`config.mk`:
```
export PLATFORM = ihp-sg13g2
export DESIGN_NAME = oam_dma_bus_flat
export DESIGN_NICKNAME = d
export VERILOG_FILES = /design/src/rtl/oam_dma_bus_if.sv /design/src/rtl/oam_dma_bus.sv /design/src/flat_wrapper.sv
export SDC_FILE = /design/constraint.sdc
export NUM_CORES = 1
export LEC_CHECK = 0
export ABC_AREA = 1
export BUFFER_PORTS_ARGS = -buffer_cell sg13g2_buf_2
export CAP_MARGIN = 20
export CELL_PAD_IN_SITES_DETAIL_PLACEMENT = 1
export CELL_PAD_IN_SITES_GLOBAL_PLACEMENT = 1
export CORE_MARGIN = 20
export CORE_UTILIZATION = 30
export DETAILED_ROUTE_END_ITERATION = 8
export GPL_TIMING_DRIVEN = 0
export PLACE_DENSITY_LB_ADDON = 0.08
export SETUP_SLACK_MARGIN = 0.02
export SYNTH_ARGS = -nofsm -noshare
export SYNTH_HDL_FRONTEND = slang
export SYNTH_SLANG_ARGS = --single-unit
```
`constraint.sdc`:
```
create_clock -name clk -period 2.2 [get_ports clk]
set_clock_uncertainty 0.2 [all_clocks]
set_input_delay 0.33 -clock clk [delete_from_list [all_inputs] [get_ports clk]]
set_output_delay 0.33 -clock clk [all_outputs]
set_load 0.005 [all_outputs]
```
`src/rtl/oam_dma_bus_if.sv`:
```
// Signal bundle between the sm83 memory port, the external bus and OAM.
// slave is the bus front-end, master is whatever drives the CPU side.
interface oam_dma_bus_if;
    logic [15:0] cpu_addr;
    logic [7:0]  cpu_wdata;
    logic        cpu_write;
    logic [7:0]  cpu_rdata;
    logic [15:0] bus_addr;
    logic [7:0]  bus_wdata;
    logic        bus_write;
    logic [7:0]  bus_rdata;
    logic [7:0]  oam_addr;
    logic [7:0]  oam_wdata;
    logic        oam_we;
    logic [7:0]  oam_rdata;
    logic        dma_active;

    modport slave (
        input  cpu_addr, cpu_wdata, cpu_write,
        input  bus_rdata, oam_rdata,
        output cpu_rdata, bus_addr, bus_wdata,
        output bus_write, oam_addr, oam_wdata,
        output oam_we, dma_active
    );

    modport master (
        output cpu_addr, cpu_wdata, cpu_write,
        output bus_rdata, oam_rdata,
        input  cpu_rdata, bus_addr, bus_wdata,
        input  bus_write, oam_addr, oam_wdata,
        input  oam_we, dma_active
    );
endinterface

```
`src/rtl/oam_dma_bus.sv`:
```
// sm83 memory front-end: address decode, HRAM, and the FF46 OAM DMA engine.
// During DMA the engine owns bus and OAM; the CPU only sees HRAM and FF46.
module oam_dma_bus (
    input logic          clk,
    input logic          rst,
    oam_dma_bus_if.slave b
);
    typedef enum logic [1:0] {
        IDLE,
        START,
        XFER
    } state_t;

    state_t     state;
    logic [7:0] src_hi;
    logic [7:0] idx;
    logic       dma_act;
    logic [7:0] hram [127];

    logic       is_fe;
    logic       is_oam;
    logic       is_reg;
    logic       is_hram;
    logic       is_ext;
    logic       xfer;
    logic       reg_wr;
    logic [7:0] src_eff;

    assign is_fe   = b.cpu_addr[15:8] == 8'hFE;
    assign is_oam  = is_fe && (b.cpu_addr[7:0] < 8'hA0);
    assign is_reg  = b.cpu_addr == 16'hFF46;
    assign is_hram = (b.cpu_addr >= 16'hFF80) &&
                     (b.cpu_addr != 16'hFFFF);
    assign is_ext  = !is_fe && !is_reg && !is_hram;
    assign xfer    = state == XFER;
    assign reg_wr  = b.cpu_write && is_reg;

    // Echo RAM sources E0..FF fold back onto C0..DF
    assign src_eff = (src_hi < 8'hE0) ? src_hi
                                      : src_hi - 8'h20;

    always_ff @(posedge clk) begin
        if (!rst) begin
            state   <= IDLE;
            idx     <= 8'h00;
            src_hi  <= 8'h00;
            dma_act <= 1'b0;
        end else if (reg_wr) begin
            state   <= START;
            idx     <= 8'h00;
            src_hi  <= b.cpu_wdata;
            dma_act <= 1'b1;
        end else begin
            unique case (state)
                START: state <= XFER;
                XFER: begin
                    idx <= idx + 8'h01;
                    if (idx == 8'h9F) begin
                        state   <= IDLE;
                        dma_act <= 1'b0;
                    end
                end
                default: state <= IDLE;
            endcase
        end
    end

    always_ff @(posedge clk) begin
        if (rst && b.cpu_write && is_hram)
            hram[b.cpu_addr[6:0]] <= b.cpu_wdata;
    end

    always_comb begin
        b.cpu_rdata = b.bus_rdata;
        if (!rst)
            b.cpu_rdata = 8'hFF;
        else if (is_reg)
            b.cpu_rdata = src_hi;
        else if (is_hram)
            b.cpu_rdata = hram[b.cpu_addr[6:0]];
        else if (dma_act)
            b.cpu_rdata = 8'hFF;
        else if (is_oam)
            b.cpu_rdata = b.oam_rdata;
        else if (is_fe)
            b.cpu_rdata = 8'h00;
    end

    always_comb begin
        b.bus_addr  = b.cpu_addr;
        b.bus_wdata = b.cpu_wdata;
        b.bus_write = b.cpu_write && is_ext;
        b.oam_addr  = b.cpu_addr[7:0];
        b.oam_wdata = b.cpu_wdata;
        b.oam_we    = b.cpu_write && is_oam;
        if (!rst) begin
            b.bus_addr  = 16'h0000;
            b.bus_write = 1'b0;
            b.oam_we    = 1'b0;
        end else if (dma_act) begin
            b.bus_addr  = {src_eff, idx};
            b.bus_write = 1'b0;
            b.oam_addr  = idx;
            b.oam_wdata = b.bus_rdata;
            b.oam_we    = xfer;
        end
    end

    assign b.dma_active = dma_act;
endmodule

```
`src/flat_wrapper.sv`:
```
// flat-port wrapper written by rule: the top's interface ports become plain ports
module oam_dma_bus_flat 
  (clk, rst, b_cpu_addr, b_cpu_wdata, b_cpu_write, b_bus_rdata, b_oam_rdata, b_cpu_rdata, b_bus_addr, b_bus_wdata, b_bus_write, b_oam_addr, b_oam_wdata, b_oam_we, b_dma_active);
  oam_dma_bus_if b_i ();
  input logic clk;
  input logic rst;
  input wire logic [$bits(b_i.cpu_addr)-1:0] b_cpu_addr;
  input wire logic [$bits(b_i.cpu_wdata)-1:0] b_cpu_wdata;
  input wire logic [$bits(b_i.cpu_write)-1:0] b_cpu_write;
  input wire logic [$bits(b_i.bus_rdata)-1:0] b_bus_rdata;
  input wire logic [$bits(b_i.oam_rdata)-1:0] b_oam_rdata;
  output wire logic [$bits(b_i.cpu_rdata)-1:0] b_cpu_rdata;
  output wire logic [$bits(b_i.bus_addr)-1:0] b_bus_addr;
  output wire logic [$bits(b_i.bus_wdata)-1:0] b_bus_wdata;
  output wire logic [$bits(b_i.bus_write)-1:0] b_bus_write;
  output wire logic [$bits(b_i.oam_addr)-1:0] b_oam_addr;
  output wire logic [$bits(b_i.oam_wdata)-1:0] b_oam_wdata;
  output wire logic [$bits(b_i.oam_we)-1:0] b_oam_we;
  output wire logic [$bits(b_i.dma_active)-1:0] b_dma_active;
  assign b_i.cpu_addr = b_cpu_addr;
  assign b_i.cpu_wdata = b_cpu_wdata;
  assign b_i.cpu_write = b_cpu_write;
  assign b_i.bus_rdata = b_bus_rdata;
  assign b_i.oam_rdata = b_oam_rdata;
  assign b_cpu_rdata = b_i.cpu_rdata;
  assign b_bus_addr = b_i.bus_addr;
  assign b_bus_wdata = b_i.bus_wdata;
  assign b_bus_write = b_i.bus_write;
  assign b_oam_addr = b_i.oam_addr;
  assign b_oam_wdata = b_i.oam_wdata;
  assign b_oam_we = b_i.oam_we;
  assign b_dma_active = b_i.dma_active;
  oam_dma_bus u_core (.clk(clk), .rst(rst), .b(b_i));
endmodule
```
## After elaboration in Yosys (flattened, before gate mapping)

Memory sizes are Yosys's and may differ from the RTL's.
Index checks and enable logic that the tools add are counted.

| storage, ports and cells | value |
|---|---|
| flip-flop bits (word level) | 19 |
| RAM bits | 1,016 |
| input bits | 43 |
| logic and storage cells | 61 |
| memories kept | 1 |

| cells by class | value |
|---|---|
| add/subtract/negate cells | 2 |
| magnitude comparators | 3 |
| equal/unequal tests | 8 |
| multiplexer cells | 25 |
| bitwise operators | 1 |
| reductions and logical operators | 16 |

Memory list:

| memory | depth | width | rd ports | clocked after memory_dff | write ports | line | source |
|---|---|---|---|---|---|---|---|
| u_core.hram | 127 | 8 | 1 | 0 | 1 | oam_dma_bus.sv:18 | `logic [7:0] hram [127];` |

Operator list:

| operator | count |
|---|---|
| $mux W8 | 11 |
| $mux W16 | 2 |
| $eq A16 B16 Y1 const B | 1 |
| $eq A8 B8 Y1 const B | 2 |
| $ge A16 B16 Y1 const B | 1 |
| $lt A8 B8 Y1 const B | 2 |
| $ne A16 B16 Y1 const B | 1 |
| $mux W1 | 10 |
| $logic_and A1 B1 Y1 | 9 |
| $add A8 B1 Y8 const B | 1 |
| $sub A8 B6 Y8 const B | 1 |
| $pmux W2 S2 | 1 |
| $reduce_bool A2 Y1 | 2 |
| $logic_not A1 Y1 | 3 |
| $ne A3 B3 Y1 const B | 1 |
| $eq A2 B1 Y1 const B | 1 |
| $eq A2 B2 Y1 const B | 1 |
| $mux W2 | 1 |
| $ne A2 B2 Y1 const B | 1 |
| $reduce_and A2 Y1 | 1 |
| $reduce_or A2 Y1 | 1 |
| $not A1 Y1 | 1 |

## Logic depth before layout (Yosys ltp)

Gate-level depths: netlist of run 1.

| logic depth | value |
|---|---|
| depth after elaboration | 7 |
| mapped depth | 18 |

## Worst setup path before layout of run 1

OpenSTA, ideal clock, no wires.

| path | value |
|---|---|
| path type | input to output |
| start | input port b_cpu_addr[1] |
| end | output port b_cpu_rdata[7] |
| arrival | 1.321 ns |
| setup slack | 0.349 ns |
| stages on the path | 17 |
| path buffers | 5 |
| cell sequence | buf_8 nand2_2 nor2_1 buf_4 buf_8 buf_8 buf_8 nand2_1 o21ai_1 nor3_1 nand2_1 nand2_1 nand2_1 nor3_1 nand2_1 nand2_1 nand2_1 |

| between the ends | value |
|---|---|
| longest elaborated chain between the ends | 7 |
| elaborated cells between the ends (all ways) | 12 |

Ends and longest elaborated chain:

| element | line | source |
|---|---|---|
| from (decl) | flat_wrapper.sv:7 | `input wire logic [$bits(b_i.cpu_addr)-1:0] b_cpu_addr;` |
| $lt A8 B8 Y1 | oam_dma_bus.sv:30 | `assign is_oam = is_fe && (b.cpu_addr[7:0] < 8'hA0);` |
| $logic_and A1 B1 Y1 | oam_dma_bus.sv:30 |  |
| $mux W8 | oam_dma_bus.sv:83 | `else if (is_oam)` |
| $mux W8 | oam_dma_bus.sv:81 | `else if (dma_act)` |
| $mux W8 | oam_dma_bus.sv:79 | `else if (is_hram)` |
| $mux W8 (*) | oam_dma_bus.sv:77 | `else if (is_reg)` |
| $mux W8 (*) | oam_dma_bus.sv:75 | `if (!rst)` |
| to (decl) | flat_wrapper.sv:12 | `output wire logic [$bits(b_i.cpu_rdata)-1:0] b_cpu_rdata;` |

Every way passes the cells marked *; elsewhere a longest branch is shown, timed or not.

## Worst setup path in the final report of run 1

| path | value |
|---|---|
| start | input port b_cpu_addr[0] |
| end | output port b_cpu_rdata[5] |

Same word-level chain as after synthesis.

==> metrics.yaml, run 1 <==
p_leak_nw: 12660
clkPwrFrac: 0.401
layout-drive-gt1-share: 0.1640
cts_tree: "done"
relSlewSlack: 0.7200
p_int_w: 0.03815
postSynthCellCount: 6172
cts.sinks: 1035
finalHoldViolCount: 0
cp_slowest_cell: "nand3_1"
fin_ws_ps: -1090
clock-root-buffer: "buf_16"
ant_nets: 0
hpwlAfterDp_mm: 343.9
final_cell_mix: "2271 x nand2_1, 1192 x o21ai_1, 1035 x tiehi"
worst_slew_pin_slew_ps: 702.2
syn_area_per_cell_um2: 15.93
ys_seq_area_frac: 0.5156
slowest_delay_ps: 340
fin_tns_setup_ps: -8377
route.vias.total: 49760
cp.arrival_ps: 2760
tap_cells: 0
synth_warnings: 1
ys_top_cells_by_area: "dfrbpq_1 52%, nand2_1 18%, o21ai_1 11%"
grt_setup_unrepaired: "yes"
cp_max_fo: 8
finalSetupViolCount: 113
die-area_um2: 375200
violations: "fanout limit, setup timing"
min_period_over_period: 1.495
synth_area_um2: 98340
hold_ws_ps: 85.53
first_global_vias: 48530
nets: 8084
drtIter0Drc: 4104
yosysUniqueCellTypes: 30
cts_buffer_depth: 4
fin_crit_ps: 3290
area_growth_pct: 27.36
crit_start: "b_cpu_addr[0]"
path_class: "input pin to output port"
cts.clk_slew.worst_paths_ps: 20
cp.required_ps: 1670
finalNonFillerCells: 8069
wl_per_cell_um: 54.06
antenna_found_initial: 39
seq_area_um2: 50710
ir_drop_uv: 22460
multi_input_area_um2: 35540
htreeDepth: 5
outcome: "complete, but fails checks"
hold_path.startpoint: "u_core.hram[51][5]"
avgViaCountPerCell: 6.167
maxCapViolCount: 0
worstSkewPairLatency_ps: 430
timing.rr.start: "u_core.state[0]"
fin_util: 0.3860
place.gp.congestion: 0.4908
crit_path_start_kind: "input pin"
grt-ovfl-total: 0
fin_area_um2: 125200
fp.dieH_um: 612.5
switching_share: 0.1821
slew_viol_final: 0
yosys.area.top_type: "dfrbpq_1"
start_util: 0.3031
pin_count: 94
critPathMostFrequentCell: "buf_8"
hold_class: "register to register"
p_switching_w: 0.008499
grt_pass1_wl_mm: 553.6
die_w_um: 612.5
grt_max_degree: 17
pwr-share-seq: 0.546
combPwrFrac: 0.052
layout_commonest_cell: "nand2_1"
fmax_mhz: 304.0
portBuffers: 86
power.density_nw_per_um2: 372.6
drv_fanout: 6
critPathCaptureType: "output port"
drt_wl_total_mm: 436.2
dpl_cell_area_um2: 110000
nFillCells: 22600
grt_usage: 0.1456
core_um2: 324400
ys_seq_elements: 1035
cp_cell_sequence: "buf_16, buf_16, buf_16, nor3_1, buf_4, buf_8, buf_8, buf_8, buf_8, buf_8, nand2_1, nand2_2, nor2_2, nand2_2, nand2_2, nand3_1, nor2_2, nand3_1, nand2_1, nand2_1, buf_2"
dp.cells: 7714
rows: 150
drc: 0
synth_top_area_share: 0.5156
first_pass_iters: 5
cts-buffers-inserted: 179
[layout make-up]
| cell class | instances | area share |
|---|---|---|
| flip-flops and latches | 1035 | 0.4049 |
| inverters | 209 | 0.009547 |
| plain buffers | 578 | 0.1024 |
| clock buffers | 181 | 0.06556 |
| diodes | 26 | 0.001130 |
| tie cells | 1035 | 0.05998 |
| clock inverters | 2 | 0.0001304 |
| multi-input cells | 4345 | 0.2838 |
| repair buffers | 658 | 0.07261 |
[cells in the mapped netlist (all sizes together)]
library cell  number
and4               1
inv              209
a21o               9
tiehi              1
nor2             355
a22oi             11
nand2           2458
nand4              1
nand3b             1
o21ai           1192
and3               1
nand3            185
dfrbpq          1035
buf              582
a21oi             71
nor3              24
nor4               1
and2               1
nor2b             33
nand2b             1
[cell families (layout without fill, tap and decap cells)]
kind of cell,count (synthesis),after routing,share of synthesized area
compound gates,1283,1283,0.1189
buf+inv,791,1628,0.1305
flops,1035,1035,0.5156
other cells,1,1061,0.00007381
simple gates,3062,3062,0.2349
[state kept, by name, indices dropped and copies added (netlist names)]
name / flops
u_core.b.dma_active: 1
u_core.state: 2
u_core.idx: 8
u_core.src_hi: 8
u_core.hram: 1016
[power groups by stage]
stage / logic (W) / registers (W) / clock network [W]
2_1_floorplan: 0.000680 / 0.0257 / 0
6_report: 0.00244 / 0.0255 / 0.0187
4_1_cts: 0.00232 / 0.0255 / 0.0186
3_5_place_dp: 0.00198 / 0.0257 / 0
3_3_place_gp: 0.00169 / 0.0257 / 0
5_1_grt: 0.00256 / 0.0255 / 0.0194
[layer usage]
layer,part of all wire,wire [um],GRT usage,vias to the layer above
Metal1,-,-,-,23300
Metal2,0.45,197400,0.3195,24440
Metal3,0.49,212100,0.2584,1900
Metal4,0.054,23500,0.006764,125
Metal5,0.0073,3204,0.002722,-
[worst paths after layout]
kind,depth (start not counted),slack [ps],to
setup / recovery,21,-1090,b_cpu_rdata[5]
hold / removal,2,90,u_core.hram[51][5]
setup reg to reg,11,780,u_core.idx[7]
hold reg to reg,2,90,u_core.hram[51][5]
[timing repair]
| item | in CTS | in global routing |
|---|---|---|
| endpoints found under the setup margin | 626 | 249 |
| gates resized for setup | 656 | 189 |
| setup buffers | 86 | 48 |
| pin swaps | 88 | 80 |
| hold buffers | 17 | 0 |
| hold endpoints to repair | 11 | 0 |
[metrics by stage]
step / setup WS, ps / power, W
2_1_floorplan: 348.6 / 0.02639
3_3_place_gp: -1532 / 0.02740
3_5_place_dp: -3154 / 0.02769
4_1_cts: -1098 / 0.04646
5_1_grt: -1188 / 0.04743
6_report: -1090 / 0.04666
[critical path, delay by kind of cell]
kind,cells,cell delay (ps)
and+or+nand+nor,11,1410
buffers and inverters,10,1010
No activity file was read; power rests on OpenSTA's default activity.
==> inputs of run 2 (changes only) <==
==> constraint.sdc (replaced) <==
create_clock -name clk -period 4.1 [get_ports clk]
set_clock_uncertainty 0.2 [all_clocks]
set_input_delay 0.615 -clock clk [delete_from_list [all_inputs] [get_ports clk]]
set_output_delay 0.615 -clock clk [all_outputs]
set_load 0.05 [all_outputs]
==> metrics.yaml, run 2 (synthesis gave the netlist of run 1 again) <==
outcome: "complete, but fails checks"
violations: "fanout limit"
htreeDepth: 5  # unchanged
largest_reg_flops: 1016  # unchanged
drv_fanout: 4  # -2
route.vias.total: 48770  # -2.0%
cts.sinks: 1035  # unchanged
finalSetupViolCount: 0  # -100%
hold_class: "register to register"
area_growth_pct: 22.45
grt_setup_unrepaired: "yes"
hold_path.startpoint: "u_core.hram[13][3]"
start_util: 0.3031  # unchanged
wl_per_cell_um: 54.05  # about the same
worstSkewPairLatency_ps: 430  # about the same
timing.rr.start: "u_core.state[0]"
antenna_found_initial: 39  # unchanged
drc: 0  # unchanged
crit_path_start_kind: "input pin"
nets: 7961  # -1.5%
fmax_mhz: 248.6
slew_viol_final: 0  # unchanged
fp.dieH_um: 612.5  # unchanged
place.gp.congestion: 0.4908  # unchanged
critPathCaptureType: "output port"
fin_tns_setup_ps: 0  # +8377 ps
cp.required_ps: 3280  # +1610 ps
maxCapViolCount: 0  # unchanged
p_leak_nw: 12850  # +1.5%
reg2regPathDepth: 11  # unchanged
rr_endpoint: "u_core.idx[7]"
grt_max_degree: 17  # unchanged
first_global_vias: 47940  # -1.2%
cp.arrival_ps: 3210  # +450 ps
first_pass_iters: 5  # unchanged
grtUsagemetal3: 0.2546  # -0.003873
fin_util: 0.3712  # -0.01488
rows: 150  # unchanged
fin_crit_ps: 4023
layout-drive-gt1-share: 0.1270  # -0.03697
hpwlAfterDp_mm: 343.9  # unchanged
pin_count: 94  # unchanged
cp_max_fo: 8  # unchanged
cts-buffers-inserted: 179  # unchanged
hold_ws_ps: 85.25  # -0.2765 ps
top_usage_layer: "Metal2"
die-area_um2: 375200  # unchanged
drt_wl_total_mm: 429.3  # -1.6%
final_cell_mix: "2339 x nand2_1, 1192 x o21ai_1, 1035 x dfrbpq_1, 1035 x tiehi, 468 x buf_1"
grt_pass1_wl_mm: 546.6  # -1.3%
avgViaCountPerCell: 6.140  # -0.44%
die_w_um: 612.5  # unchanged
layout_commonest_cell: "nand2_1"
cts_buffer_depth: 4  # unchanged
worst-r2r-setup-slack_ps: 2680  # +1900 ps
ctsHoldBuffers: 0  # -17
grt-ovfl-total: 0  # unchanged
relSlewSlack: 0.6658  # -0.05413
hold_depth: 2  # unchanged
cts_tree: "done"
min_period_over_period: 0.9811
ant_nets: 0  # unchanged
ir_drop_uv: 12050  # -46%
cts.clk_slew.worst_paths_ps: 30  # about the same
grt_usage: 0.1438  # -0.001817
power.density_nw_per_um2: 207.1  # -44%
portBuffers: 86  # unchanged
gr-usage-metal2: 0.3141  # -0.005309
tap_cells: 0  # unchanged
path_class: "input pin to output port"
finalHoldViolCount: 0  # unchanged
worst_slew_pin_slew_ps: 837.9  # +135.7 ps
drtIter0Drc: 3969  # -3.3%
grt_use_metal4: 0.007155  # +0.0003909
core_um2: 324400  # unchanged
clock-root-buffer: "buf_16"
worstHoldEndpoint: "u_core.hram[13][3]"
[run 2: changes by cell type in the layout (fill, tap and decap cells not counted), moves of 42 or more]
cell,previous run,this run
buf_2,234,173
nand2_1,2271,2339
buf_16,367,304
nor2_2,75,33
nand2_2,187,119
buf_1,392,468
nor2_1,280,322
[run 2: worst max-delay path by stage]
stage,startpoint,endpoint,slack [ps],cells after the start
global placement,b_cpu_addr[1],b_cpu_rdata[5],-260,18
detailed placement,b_cpu_addr[1],b_cpu_rdata[5],-1890,22
floorplan,b_cpu_addr[0],b_oam_addr[0],1480,8
global route,b_cpu_addr[0],b_cpu_rdata[5],-8,19
finish,b_cpu_addr[0],b_cpu_rdata[0],80,19
CTS,b_cpu_addr[1],b_cpu_rdata[5],-20,22
[run 2: metal layers]
| layer | share of wire | wire (um) |
|---|---|---|
| Metal2 | 0.45 | 195100 |
| Metal3 | 0.48 | 208100 |
| Metal4 | 0.051 | 21750 |
| Metal5 | 0.010 | 4394 |
[run 2: power breakdown]
part	switching (W)	total [W]	internal, W
logic	0.000960	0.00120	0.000240
registers	0.000000682	0.0137	0.0137
clock network	0.00360	0.0101	0.00644
total	0.00456	0.0249	0.0204
[run 2: stage by stage]
step	setup slack, ps	area, um^2	total power, W	cells
global placement	-261.5	106600	0.01475	7292
global route	-8.350	120300	0.02534	7927
CTS	-19.75	119400	0.02483	7898
finish	77.31	120400	0.02493	7943
floorplan	1478	105800	0.01420	7206
detailed placement	-1893	110000	0.01490	7714
[run 2: what timing repair did]
action,in CTS,in global routing
setup buffers,8,30
gates resized for setup,223,76
pin swaps,17,29
setup endpoints to repair,10,8
[run 2: worst max-delay path: stages]
cell	delay, ps
buf_8	70
buf_8	80
buf_8	90
buf_4	90
buf_4	130
buf_4	210
buf_4	200
buf_4	220
nand3_1	80
nand2_1	90
nor2_1	90
a21oi_2	190
nor2_2	90
nand3_1	360
nor2_1	150
nand2_2	160
nand2_1	70
nand2_1	80
buf_8	110
[run 2: final cells by class]
| cell class | instances | area [um^2] |
|---|---|---|
| buffer | 580 | 12090 |
| tie | 1035 | 7512 |
| inverter | 209 | 1165 |
| antenna | 23 | 125.2 |
| fill | 22810 | 204000 |
| clock inverter | 2 | 16.33 |
| clock buffer | 181 | 8210 |
| timing repair buffer | 533 | 5550 |
| multi-input combinational | 4345 | 35040 |
| sequential | 1035 | 50700 |
